==> src/rtl/rib_arbiter.sv <==
// Round-robin arbiter for the RIB interconnect: one grant at a time with locked bursts,
// slave-stall timeout and a combinational hold flag that stalls the losing masters.
module rib_arbiter #(
    parameter int NUM_MASTERS = 4,
    parameter int MID_W       = 2,
    parameter int TIMEOUT     = 16,
    parameter int MAX_BURST   = 8
) (
    input  logic                   clk,
    input  logic                   rst,
    input  logic [NUM_MASTERS-1:0] req_i,
    input  logic [NUM_MASTERS-1:0] lock_i,
    input  logic                   slv_ready_i,
    output logic [NUM_MASTERS-1:0] grant_o,
    output logic [MID_W-1:0]       grant_id_o,
    output logic                   grant_valid_o,
    output logic                   hold_flag_o,
    output logic                   timeout_o
);
    localparam int WAIT_W  = $clog2(TIMEOUT);
    localparam int BURST_W = $clog2(MAX_BURST) + 1;

    typedef enum logic [1:0] {IDLE, GRANT, TOUT} state_t;

    state_t                 state_q;
    logic [NUM_MASTERS-1:0] grant_q;
    logic [MID_W-1:0]       gid_q;
    logic [MID_W-1:0]       last_id_q;
    logic                   valid_q;
    logic                   tout_q;
    logic [WAIT_W-1:0]      wait_q;
    logic [BURST_W-1:0]     burst_q;

    logic [NUM_MASTERS-1:0] others_d;
    logic [MID_W:0]         pick_all_d;
    logic [MID_W:0]         pick_oth_d;
    logic                   keep_d;

    // Returns {found, index}: first set bit of mask after position last, wrapping around.
    function automatic logic [MID_W:0] rr_pick(input logic [NUM_MASTERS-1:0] mask,
                                               input logic [MID_W-1:0] last);
        logic [MID_W:0] res;
        int             idx;
        res = '0;
        for (int off = NUM_MASTERS; off >= 1; off--) begin
            idx = (int'(last) + off) % NUM_MASTERS;
            if (mask[idx]) res = {1'b1, MID_W'(idx)};
        end
        return res;
    endfunction

    always_comb begin
        others_d   = req_i & ~grant_q;
        pick_all_d = rr_pick(req_i, last_id_q);
        pick_oth_d = rr_pick(others_d, gid_q);
        keep_d     = slv_ready_i & lock_i[gid_q] & req_i[gid_q] &
                     ((burst_q < BURST_W'(MAX_BURST - 1)) | ~(|others_d));
    end

    always_ff @(posedge clk) begin
        if (rst) begin
            state_q   <= IDLE;
            grant_q   <= '0;
            gid_q     <= '0;
            valid_q   <= 1'b0;
            tout_q    <= 1'b0;
            wait_q    <= '0;
            burst_q   <= '0;
            last_id_q <= MID_W'(NUM_MASTERS - 1);
        end else begin
            tout_q <= 1'b0;
            case (state_q)
                IDLE: begin
                    wait_q  <= '0;
                    burst_q <= '0;
                    if (pick_all_d[MID_W]) begin
                        state_q <= GRANT;
                        gid_q   <= pick_all_d[MID_W-1:0];
                        grant_q <= NUM_MASTERS'(1) << pick_all_d[MID_W-1:0];
                        valid_q <= 1'b1;
                    end else begin
                        grant_q <= '0;
                        gid_q   <= '0;
                        valid_q <= 1'b0;
                    end
                end
                GRANT: begin
                    if (!req_i[gid_q] || (slv_ready_i && !keep_d)) begin
                        // Release: others first, then a lone unlocked owner is regranted gap-free.
                        last_id_q <= gid_q;
                        wait_q    <= '0;
                        burst_q   <= '0;
                        if (pick_oth_d[MID_W]) begin
                            gid_q   <= pick_oth_d[MID_W-1:0];
                            grant_q <= NUM_MASTERS'(1) << pick_oth_d[MID_W-1:0];
                        end else if (!req_i[gid_q]) begin
                            state_q <= IDLE;
                            grant_q <= '0;
                            gid_q   <= '0;
                            valid_q <= 1'b0;
                        end
                    end else if (slv_ready_i) begin
                        wait_q <= '0;
                        if (burst_q < BURST_W'(MAX_BURST - 1)) burst_q <= burst_q + 1'b1;
                    end else if (wait_q == WAIT_W'(TIMEOUT - 1)) begin
                        state_q   <= TOUT;
                        last_id_q <= gid_q;
                        grant_q   <= '0;
                        gid_q     <= '0;
                        valid_q   <= 1'b0;
                        tout_q    <= 1'b1;
                        wait_q    <= '0;
                        burst_q   <= '0;
                    end else begin
                        wait_q <= wait_q + 1'b1;
                    end
                end
                default: begin
                    state_q <= IDLE;
                    grant_q <= '0;
                    gid_q   <= '0;
                    valid_q <= 1'b0;
                end
            endcase
        end
    end

    assign grant_o       = grant_q;
    assign grant_id_o    = gid_q;
    assign grant_valid_o = valid_q;
    assign timeout_o     = tout_q;
    assign hold_flag_o   = |(req_i & ~grant_q);
endmodule

==> config.mk <==
export PLATFORM = asap7
export DESIGN_NAME = rib_arbiter
export DESIGN_NICKNAME = d
export VERILOG_FILES = /design/src/rtl/rib_arbiter.sv
export SDC_FILE = /design/constraint.sdc
export NUM_CORES = 1
export LEC_CHECK = 0
export BUFFER_PORTS_ARGS = -buffer_cell BUFx2_ASAP7_75t_R
export CORE_ASPECT_RATIO = 1.4
export CORE_MARGIN = 2.5
export CORE_UTILIZATION = 58
export CORNER = BC
export CTS_CLUSTER_DIAMETER = 40
export CTS_CLUSTER_SIZE = 30
export DETAILED_ROUTE_END_ITERATION = 8
export GPL_TIMING_DRIVEN = 0
export PLACE_DENSITY = 0.81
export SLEW_MARGIN = 20
export SYNTH_ARGS = -nofsm -noshare
export SYNTH_HDL_FRONTEND = slang
export SYNTH_SLANG_ARGS = --single-unit
==> constraint.sdc <==
# times in ps, capacitances in fF
create_clock -name clk -period 221 [get_ports clk]
set_input_delay 44.2 -clock clk [delete_from_list [all_inputs] [get_ports clk]]
set_output_delay 44.2 -clock clk [all_outputs]
set_load 5 [all_outputs]
==> metrics.md, run 1 <==
| Metric | Value |
|---|---|
| Number of buffers added by the clock tree synthesis step | `3` |
| Horizontal die dimension | `a little over 10 microns` |
| Reg-to-reg critical path endpoint | `grant_o[2]` |
| Result of the run | `complete, no violations` |
| Via count | `approximately 1,700` |
| Net count after synthesis | `195` |
| Ordered list of cells on the worst path | `BUFx6f, OA211x2, OA31x2, AOI21x1, BUFx3, NAND2x1, AND3x2` |
| Area of the mapped netlist | `about 22 sq um` |
| TritonCTS clock tree | `done` |
| Area fraction of the dominant cell type after synthesis | `26.0%` |
| Kind of start point of the critical path | `flop` |
| Worst-case register-to-register setup slack | `approximately 7.5 ps` |
| H-tree levels | `1` |
| Sink count of the clock tree | `20` |
| Final setup violation count | `0` |
| Final period demand of the worst path | `213 ps` |
| Kind of path behind the tightest hold check | `in2reg` |
| Standby leakage power | `about 15 nW` |
| CP required | `roughly 250 ps` |
| Detail-routed net length per standard cell | `around 1.8 microns` |
| Reg-to-Reg Start | `grant_id_o[1]` |
| Library cell with the largest summed area after synthesis | `DFFHQNx1_ASAP7_75t_R` |
| Half-perimeter wire length after detailed placement | `approximately 380 microns` |
| Die Area | `about 130 sq um` |
| Post-Syn Instances | `~180` |
| Clock-pin slew reported for the worst setup and hold paths after clock tree synthesis | `around 27 ps` |
| Depth of the critical timing path with buffers and inverters included | `7` |
| Setup slack of the critical path after layout | `about 7.5 ps` |
| First-pass iteration count of the detailed router | `4` |
| Total power density per cell area | `22,300 nW/um^2` |
| Root buffer cell | `BUFx2_ASAP7_75t_R` |
| Final slew viol count | `0` |
| Grt total ovfl | `0` |
| Main area contributors after synthesis | `DFFHQNx1_ASAP7_75t_R (26%), INVx1_ASAP7_75t_R (5.5%), NAND2x1_ASAP7_75t_R (5.5%), AND2x2_ASAP7_75t_R (5.1%), OA31x2_ASAP7_75t_R (3.9%)` |
| Number of hold violations in the final report | `0` |
| Mean cell area of the mapped netlist | `roughly 0.12 sq um` |
| Aggregate routed wire length | `470 microns` |
| PortBufs | `15` |
| Rel. slew slack | `a little under nine tenths` |
| Number of top-level design ports | `20` |
| CP Capture Type | `flop` |
| Largest net degree at the start of global routing | `12` |
| Worst endpoint data arrival time | `roughly 240 ps` |
| Detailed router's first-iteration violation count | `~70` |
| Synth unique cells | `38` |
| Area growth syn-to-layout | `14.3%` |
| Critical Path Slowest Stage Cell | `DFFHQNx1_ASAP7_75t_R` |
| Pre-CTS worst setup slack | `-1.54 ps` |
| Worst setup path endpoint | `grant_o[2]` |
| Overall routing resource usage | `between 4 and 5%` |
| Effective utilization at floorplan | `around 62%` |
| Sum of buffers and inverters on the critical path | `2` |
| Cell type group with the largest total delay on the critical path | `compound AO/OA/AOI/OAI gates` |
| Final cycle utilization of the critical path | `between 90% and 100%` |
| Critical path class | `reg2reg` |
| Clock tree buffer depth | `2` |
| Via count of the first global-routing pass | `roughly 1,700` |
| Share of layout cells above drive strength 1 | `approximately 40%` |
| Insertion delay of the later-clocked pin in the worst-skew pair | `approximately 36 ps` |
| Commonest non-fill, non-tap cell in the layout | `INVx1_ASAP7_75t_R` |
| Commonest non-fill, non-tap cells in the layout | `INVx1_ASAP7_75t_R (28), BUFx2_ASAP7_75t_R (22), DFFHQNx1_ASAP7_75t_R (20), NAND2x1_ASAP7_75t_R (14), AND2x2_ASAP7_75t_R (13)` |
| Final nets | `218` |
| Worst voltage drop across the vdd grid | `7.86 mV` |
| Routed via count divided by cell count | `6.76` |
| Setup repair after global routing missed its margin | `false` |
| Post-synthesis sequential element count | `20` |
| Yosys warning total | `1` |
| Area of the placeable core | `36.4 sq um` |
| DRC violations left | `0` |
| Sequential-to-total area share from yosys stat | `about a quarter` |
| Maximum fanout along the worst path | `10` |
| Max cap viols | `0` |
| Antenna diodes | `0` |
| Worst reg-to-reg path cell count | `7` |
| Antenna viol nets, final | `0` |
| Worst clock skew | `3.24 ps` |
| Post-layout power | `roughly 570 uW` |
| Critical Path Max Stage Delay | `approximately 55 ps` |
| # rows | `26` |
| Wire length of the first global-routing pass | `between 700 and 800 microns` |
| Final weighted congestion in routability-driven placement | `between 0.5 and 0.6` |
| Overall die height | `~12 microns` |
| Slew at the pin closest to its max-slew limit | `roughly 46 ps` |
| Worst setup path startpoint | `grant_id_o[1]` |
| Post-CTS Hold Buffers | `0` |
| F_max | `4680 MHz` |
## registers in the layout (all words and copies together) (netlist names)
signal         count
timeout_o          1
grant_valid_o      1
wait_q             4
burst_q            4
grant_id_o         2
state_q            2
grant_o            4
last_id_q          2
## stage by stage
stage          hold slack (ps)  TNS, ps  util (%)  cells  instance area (sq um)
6_report                  23.7        0      70.6    258                   25.7
5_1_grt                   24.5        0      70.6    258                   25.7
4_1_cts                   24.2        0      69.8    255                   25.4
3_5_place_dp              41.1    -1.54      68.9    251                   25.1
3_3_place_gp              40.2        0      68.9    251                   25.1
2_1_floorplan             38.4        0         -    184                   22.5
## where the power goes
group	internal [mW]	switching (mW)	total, mW
Clock	0.0294	0.0456	0.0750
Combinational	0.144	0.165	0.309
Sequential	0.167	0.0224	0.189
## layout make-up
cell class | instances | area [sq um]
Timing Repair Buffer | 18 | 1.36
Fill cell | 213 | 10.7
Sequential cell | 20 | 5.83
Buffer | 8 | 0.846
Tap cell | 52 | 1.52
Multi-Input combinational cell | 126 | 14.4
Clock buffer | 4 | 0.335
Inverter | 30 | 1.43
## worst min path at each step
stage	endpoint	slack, ps	from	cells past startpoint
5_1_grt	wait_q[1]	24	rst	2
2_1_floorplan	wait_q[3]	38	wait_q[3]	1
4_1_cts	wait_q[1]	24	rst	2
3_3_place_gp	wait_q[3]	40	wait_q[3]	1
3_5_place_dp	wait_q[3]	41	wait_q[3]	1
6_report	wait_q[1]	24	rst	2
## synthesized netlist by cell type, drive strengths merged
cell / instances
INV: 30
DFFHQN: 20
NAND2: 15
AND2: 14
AND3: 12
AO21: 9
BUF: 8
NOR2: 7
OA21: 7
OA211: 6
OR2: 6
AO221: 5
OR3: 5
OR4: 5
AND4: 4
AO32: 4
AOI21: 4
OA31: 4
AOI211: 3
AO211: 2
AO22: 2
AO31: 2
AOI22: 2
NOR3: 2
OAI22: 2
AO222: 1
OA221: 1
OA22: 1
XNOR2: 1
## metal layers
metal / track usage, % / up-vias / share of wire (%) / routed length, microns
M7: 0 / - / 0 / 0
M6: 0 / 0 / 0 / 0
M5: 1.05 / 0 / 3.4 / 16
M4: 1.63 / 19 / 8.1 / 38
M3: 10.7 / 96 / 56 / 265
M2: 7.53 / 934 / 32 / 149
M1: - / 696 / - / -
## repair_timing
| item | 4_1_cts | 5_1_grt |
|---|---|---|
| setup endpoints to repair | 0 | 4 |
| setup buffers | 0 | 3 |
| gates resized for setup | 0 | 0 |
## cells by family (layout without fill, tap and decap cells)
| kind of cell | count (synthesis) | count (layout) | synth area share [%] |
|---|---|---|---|
| simple gates | 70 | 70 | 29.3 |
| compound gates | 55 | 55 | 33.9 |
| buf+inv | 38 | 60 | 10.1 |
| flops | 20 | 20 | 26.0 |
| xor+xnor | 1 | 1 | 0.714 |
(Power assumes the default switching activity.)
==> inputs of run 2 (changes only) <==
- CORE_UTILIZATION: 58 -> 63
- PLACE_DENSITY: 0.81 -> 0.87
- clock period: 221 -> 260 ps (I/O delays scaled with it)
==> run 2 against run 1 <==
Effect of this change: combinational power down 17%; cell count decreased by 2.3%; first-iteration DRC count fell by 41%; maximum frequency shrank 3.3%; worst setup slack better by 32 ps; design area shrank 1.7%; non-clock buffer count is 3 lower; count of clock-buffer cells in the layout is 1 lower; wire length shrank 4.9%; global-route usage grew 0.15 points; via count decreased by 2.1%.
==> metrics.md, run 2 (synthesis gave the netlist of run 1 again) <==
| Metric | Value |
|---|---|
| Result of the run | `complete, no violations` |
| Root buffer cell | `BUFx2_ASAP7_75t_R` |
| DR WL M3 | `247 microns (-6.8%)` |
| Post-CTS setup buffer count | `0 (unchanged)` |
| Rel. slew slack | `81.0% (-4.7 points)` |
| Sequential share of power | `34.4% (+1.4 points)` |
| Final nets | `215 (-1.4%)` |
| Antenna viol nets, final | `0 (unchanged)` |
| Wire length of the first global-routing pass | `733 microns (-2.8%)` |
| M4 capacity usage during global routing | `1.99% (+0.36 points)` |
| Detail-routed net length per standard cell | `1.77 microns (-2.6%)` |
| Setup slack of the critical path after layout | `39.2 ps (+31.7 ps)` |
| CP required | `289 ps (+38 ps)` |
| Critical path class | `reg2reg` |
| M2 layer usage reported by global route | `7.46% (-0.069 points)` |
| Effective utilization at floorplan | `67.0% (+5.3 points)` |
| Max cap viols | `0 (unchanged)` |
| Setup Total Neg Slack | `0 ps (unchanged)` |
| Clock power frac | `11.0% (-2.1 points)` |
| Largest net degree at the start of global routing | `11 (-1)` |
| Worst clock skew | `2.68 ps (-0.555 ps)` |
| Wire length the detailed router placed on M2 | `141 microns (-5.4%)` |
| Final cycle utilization of the critical path | `84.9% (-12 points)` |
| Commonest non-fill, non-tap cells in the layout | `INVx1_ASAP7_75t_R (28), BUFx2_ASAP7_75t_R (22), DFFHQNx1_ASAP7_75t_R (20), NAND2x1_ASAP7_75t_R (14), AND2x2_ASAP7_75t_R (13)` |
| M3 layer usage reported by global route | `10.8% (+0.083 points)` |
| Sum of M4 wire segment lengths after detailed routing | `40 microns (+5.3%)` |
| Setup repair after global routing missed its margin | `false` |
| Clock-pin slew reported for the worst setup and hold paths after clock tree synthesis | `25 ps (-2 ps)` |
| Antenna diodes | `0 (unchanged)` |
| Sink count of the clock tree | `20 (unchanged)` |
| Maximum fanout along the worst path | `10 (unchanged)` |
| F_max | `4530 MHz (-3.3%)` |
| Cell area after layout | `25.2 sq um (-1.7%)` |
| Insertion delay of the later-clocked pin in the worst-skew pair | `34 ps (-2 ps)` |
| Commonest non-fill, non-tap cell in the layout | `INVx1_ASAP7_75t_R` |
| Fraction of power spent switching nets | `41.3% (+0.59 points)` |
| Final weighted congestion in routability-driven placement | `0.522 (+4.1%)` |
| Global route hottest layer | `M3` |
| # rows | `25 (-3.8%)` |
| Via count of the first global-routing pass | `1,644 (-1.3%)` |
| Grt total ovfl | `0 (unchanged)` |
| DRC violations left | `0 (unchanged)` |
| Standby leakage power | `15.1 nW (-2.1%)` |
| Slew at the pin closest to its max-slew limit | `60.8 ps (+15.0 ps)` |
| Number of top-level design ports | `20 (unchanged)` |
| Horizontal die dimension | `10.0 microns (-2.1%)` |
| Post-layout power | `468 uW (-18%)` |
| Register area | `5.83 sq um (unchanged)` |
| Total power density per cell area | `18,600 nW/um^2 (-17%)` |
| Internal Power | `275 uW (-19%)` |
| Overall routing resource usage | `4.54% (+0.15 points)` |
| Pre-CTS worst setup slack | `32.2 ps (+33.8 ps)` |
| TritonCTS clock tree | `done` |
| H-tree levels | `1 (unchanged)` |
| Final period demand of the worst path | `221 ps (+7.33 ps)` |
| Final slew viol count | `0 (unchanged)` |
| Area growth syn-to-layout | `12.3%` |
| Number of inserted filler cells in the final layout | `179 (-16%)` |
| Half-perimeter wire length after detailed placement | `373 microns (-2.6%)` |
| Number of buffers added by the clock tree synthesis step | `3 (unchanged)` |
| Share of layout cells above drive strength 1 | `38.6% (-1.2 points)` |
| Total area of multi-input combinational cells | `14.4 sq um (unchanged)` |
| Comb pwr share | `54.6% (+0.7 points)` |
| CTS-repair resized insts | `0 (unchanged)` |
| First-pass iteration count of the detailed router | `4 (unchanged)` |
| Worst endpoint data arrival time | `250 ps (+6 ps)` |
| PortBufs | `15 (unchanged)` |
| CP Capture Type | `flop` |
| Utilization of the core after routing | `75.3% (+4.7 points)` |
| Via count | `1,709 (-2.1%)` |
| Post-CTS Hold Buffers | `0 (unchanged)` |
| Number of hold violations in the final report | `0 (unchanged)` |
| Aggregate routed wire length | `447 microns (-4.9%)` |
| Area of the placeable core | `33.5 sq um (-7.9%)` |
| Worst voltage drop across the vdd grid | `6.73 mV (-14%)` |
| Die Area | `121 sq um (-4.4%)` |
| Overall die height | `12.1 microns (-2.4%)` |
| Clock tree buffer depth | `2 (unchanged)` |
| Detailed router's first-iteration violation count | `41 (-41%)` |
| Kind of start point of the critical path | `flop` |
| Kind of path behind the tightest hold check | `in2reg` |
| Placed cell area | `25.0 sq um (-0.23%)` |
| Final setup violation count | `0 (unchanged)` |
| Routed via count divided by cell count | `6.78 (+0.27%)` |
| Net switching power | `193 uW (-17%)` |
run 2: cell types whose count changed in the layout (fill, tap and decap cells not counted), sizes merged:
cell  previous run  this run
BUF             30        26
run 2: path summary, 6_finish.rpt:
check	start	to	slack [ps]	depth (start not counted)
max reg2reg	grant_id_o[1]	grant_o[2]	39	7
min reg2reg	wait_q[3]	wait_q[3]	41	1
min	rst	wait_q[1]	33	2
max	grant_id_o[1]	grant_o[2]	39	7
run 2: power by group through the flow:
stage / sequential, mW / clock (mW) / combinational [mW]
floorplan: 0.163 / 0 / 0.220
global placement: 0.165 / 0 / 0.251
detailed placement: 0.166 / 0 / 0.254
CTS: 0.161 / 0.0512 / 0.255
global route: 0.162 / 0.0543 / 0.265
finish: 0.161 / 0.0516 / 0.256
run 2: final cells by class:
class                      count  share of cell area, %
buffer                         8                   3.35
clock buffer                   3                  0.867
inverter                      30                   5.66
multi-input combinational    126                   56.9
sequential                    20                   23.1
tap                           50                   5.78
timing repair buffer          15                   4.33
run 2: per-layer routing:
metal | up-vias | share of wire, %
M7 | - | 0
M6 | 0 | 0
M5 | 0 | 4.0
M4 | 14 | 8.9
M3 | 84 | 55
M2 | 922 | 32
M1 | 689 | -
run 2: metrics by stage:
| step | cells | hold WS (ps) |
|---|---|---|
| 2_1_floorplan | 184 | 38.4 |
| 3_3_place_gp | 249 | 40.2 |
| 3_5_place_dp | 249 | 40.3 |
| 4_1_cts | 252 | 33.4 |
| 5_1_grt | 252 | 35.1 |
| 6_report | 252 | 32.9 |
run 2: critical path, stage by stage, from the launching register on:
cell and delay (ps):
DFFHQNx1_ASAP7_75t_R 55, BUFx6f_ASAP7_75t_R 21, AND2x2_ASAP7_75t_R 17, AOI211x1_ASAP7_75t_R 10, OR4x1_ASAP7_75t_R 31, AOI21x1_ASAP7_75t_R 31
AO221x1_ASAP7_75t_R 27, AND3x2_ASAP7_75t_R 21
==> inputs of run 3 (changes only) <==
- CORE_UTILIZATION: 63 -> 53
- PLACE_DENSITY: 0.87 -> 0.78
- clock period: 260 -> 190 ps (I/O delays scaled with it)
==> run 3 against run 2 <==
Effect of this change: the run now ends with negative setup slack unresolved; sequential share of layout area is 2.0 points lower; combinational power is 69% higher; register-to-register slack worse by 53 ps; largest cell class unchanged; highest routed layer unchanged.
==> metrics.md, run 3 (synthesis gave the netlist of run 1 again) <==
| Metric | Value |
|---|---|
| Rel. slew slack | `88.7% (+7.7 points)` |
| Via count | `1,841 (+7.7%)` |
| PortBufs | `15 (unchanged)` |
| First-pass iteration count of the detailed router | `4 (unchanged)` |
| Area growth syn-to-layout | `24.6%` |
| CP required | `221 ps (-69 ps)` |
| Clock-pin slew reported for the worst setup and hold paths after clock tree synthesis | `28 ps (+2 ps)` |
| Reg-to-Reg Start | `grant_id_o[1]` |
| Worst reg-to-reg path cell count | `8 (+1)` |
| Number of hold violations in the final report | `0 (unchanged)` |
| Ordered list of cells on the worst path | `BUFx6f, INVx6, AOI211x1, OR4x1, AOI21x1, BUFx6f, AND2x4, OA21x2` |
| Final weighted congestion in routability-driven placement | `0.485 (-7.0%)` |
| Number of buffers added by the clock tree synthesis step | `3 (unchanged)` |
| Via count of the first global-routing pass | `1,815 (+10%)` |
| Post-CTS Hold Buffers | `0 (unchanged)` |
| Final setup violation count | `14 (+14)` |
| CP Capture Type | `flop` |
| # rows | `27 (+8.0%)` |
| Worst clock skew | `3.01 ps (+0.331 ps)` |
| TritonCTS clock tree | `done` |
| Worst hold endpoint | `wait_q[1]` |
| Final period demand of the worst path | `204 ps (-16.6 ps)` |
| Final nets | `236 (+9.8%)` |
| Antenna diodes | `0 (unchanged)` |
| Overall die height | `12.7 microns (+5.3%)` |
| Kind of path behind the tightest hold check | `in2reg` |
| Critical path class | `reg2reg` |
| Routed via count divided by cell count | `6.62 (-2.4%)` |
| Insertion delay of the later-clocked pin in the worst-skew pair | `35 ps (about the same)` |
| Area of the placeable core | `39.8 sq um (+19%)` |
| Final slew viol count | `0 (unchanged)` |
| Total power density per cell area | `26,200 nW/um^2 (+41%)` |
| Reg-to-reg critical path endpoint | `grant_id_o[0]` |
| Half-perimeter wire length after detailed placement | `377 microns (+1.2%)` |
| F_max | `4900 MHz (+8.1%)` |
| Share of layout cells above drive strength 1 | `47.8% (+9.2 points)` |
| Cell area after layout | `28.0 sq um (+11%)` |
| Wire length of the first global-routing pass | `790 microns (+7.8%)` |
| Worst-case register-to-register setup slack | `-14 ps (-53 ps)` |
| Grt total ovfl | `0 (unchanged)` |
| Sink count of the clock tree | `20 (unchanged)` |
| Placed cell area | `25.3 sq um (+1.0%)` |
| Commonest non-fill, non-tap cell in the layout | `INVx1_ASAP7_75t_R` |
| Critical Path Slowest Stage Cell | `DFFHQNx2_ASAP7_75t_R` |
| Cell depth of the worst min-delay path | `2 (unchanged)` |
| Result of the run | `complete, but fails checks` |
| Violations in the final reports | `negative setup slack` |
| Startpoint of the tightest hold check path | `rst` |
| DRC violations left | `0 (unchanged)` |
| Overall routing resource usage | `4.43% (-0.11 points)` |
| Worst setup path startpoint | `grant_id_o[1]` |
| Critical path's most frequent cell | `BUFx6f_ASAP7_75t_R` |
| Largest net degree at the start of global routing | `12 (+1)` |
| Setup slack of the critical path after layout | `-14.2 ps (-53.4 ps)` |
| Standby leakage power | `18.5 nW (+23%)` |
| Final std cells w/o fill | `278 (+10%)` |
| Final cycle utilization of the critical path | `107% (+23 points)` |
| Detail-routed net length per standard cell | `1.81 microns (+1.8%)` |
| Clock tree buffer depth | `2 (unchanged)` |
| Slew at the pin closest to its max-slew limit | `36.3 ps (-24.5 ps)` |
| Max cap viols | `0 (unchanged)` |
| Worst endpoint data arrival time | `235 ps (-15 ps)` |
| Critical Path Max Stage Delay | `56 ps (+2 ps)` |
| Antenna viol nets, final | `0 (unchanged)` |
| Detailed router's first-iteration violation count | `50 (+22%)` |
| Aggregate routed wire length | `502 microns (+12%)` |
| Setup repair after global routing missed its margin | `true` |
| Commonest non-fill, non-tap cells in the layout | `INVx1_ASAP7_75t_R (28), BUFx2_ASAP7_75t_R (23), BUFx3_ASAP7_75t_R (16), NAND2x1_ASAP7_75t_R (14), DFFHQNx1_ASAP7_75t_R (14)` |
| Die Area | `133 sq um (+10%)` |
| Number of top-level design ports | `20 (unchanged)` |
| Root buffer cell | `BUFx2_ASAP7_75t_R` |
| Maximum fanout along the worst path | `7 (-3)` |
| H-tree levels | `1 (unchanged)` |
| Horizontal die dimension | `10.5 microns (+4.5%)` |
| Worst voltage drop across the vdd grid | `7.68 mV (+14%)` |
| Effective utilization at floorplan | `56.5% (-10 points)` |
| Kind of start point of the critical path | `flop` |
| Cell count after placement | `253 (+1.6%)` |
## run 3: changes by cell type in the layout (fill, tap and decap cells not counted), sizes merged
cell	before	now
BUF	26	48
## run 3: metrics by stage
| stage | power (mW) | hold slack, ps | setup TNS (ps) | util, % | worst slack, ps |
|---|---|---|---|---|---|
| after floorplan | 0.529 | 38.4 | -94.8 | - | -14.2 |
| after global placement | 0.575 | 40.3 | -222 | 63.6 | -28.3 |
| after detailed placement | 0.579 | 40.9 | -238 | 63.6 | -30.0 |
| after CTS | 0.724 | 18.6 | -115 | 70.0 | -12.1 |
| after global routing | 0.754 | 18.1 | -204 | 70.4 | -19.3 |
| final | 0.733 | 18.4 | -117 | 70.4 | -14.2 |
## run 3: layout make-up
type | instances | area [sq um]
plain buffers | 8 | 0.846
clock buffers | 4 | 0.292
fillers | 220 | 11.8
inverters | 30 | 1.49
multi-input cells | 126 | 14.7
flip-flops and latches | 20 | 5.92
well taps | 54 | 1.57
repair buffers | 36 | 3.22
## run 3: worst max-delay path by stage
stage	end	slack, ps
finish	grant_id_o[0]	-14
global route	grant_id_o[0]	-19
CTS	grant_o[2]	-12
detailed placement	grant_o[2]	-30
global placement	grant_o[2]	-28
floorplan	grant_o[3]	-14
## run 3: per-layer routing
layer	up-vias	part of all wire, %	global-route usage [%]	wire length (microns)
M7	-	0	0	0
M6	0	0	0	0
M5	0	4.4	1.55	22
M4	20	8.8	1.74	44
M3	91	55	10.6	278
M2	998	31	7.22	157
M1	732	-	-	-
## run 3: what timing repair did
action,in CTS,in global routing
cloned,1,0
resized for setup,11,3
setup buffers,19,1
pin swaps,13,9
setup endpoints to repair,16,19
## run 3: critical path, delay by kind of cell (launching register included)
kind | cells | cell delay, ps
buffers and inverters | 3 | 45
AO/OA/AOI/OAI | 3 | 50
AND/OR/NAND/NOR | 2 | 44
flip-flops | 1 | 56
## run 3: where the power goes
group          switching, mW  internal, mW  total [mW]
Combinational          0.214         0.219       0.433
Sequential            0.0226         0.196       0.219
Clock                 0.0524        0.0283      0.0807
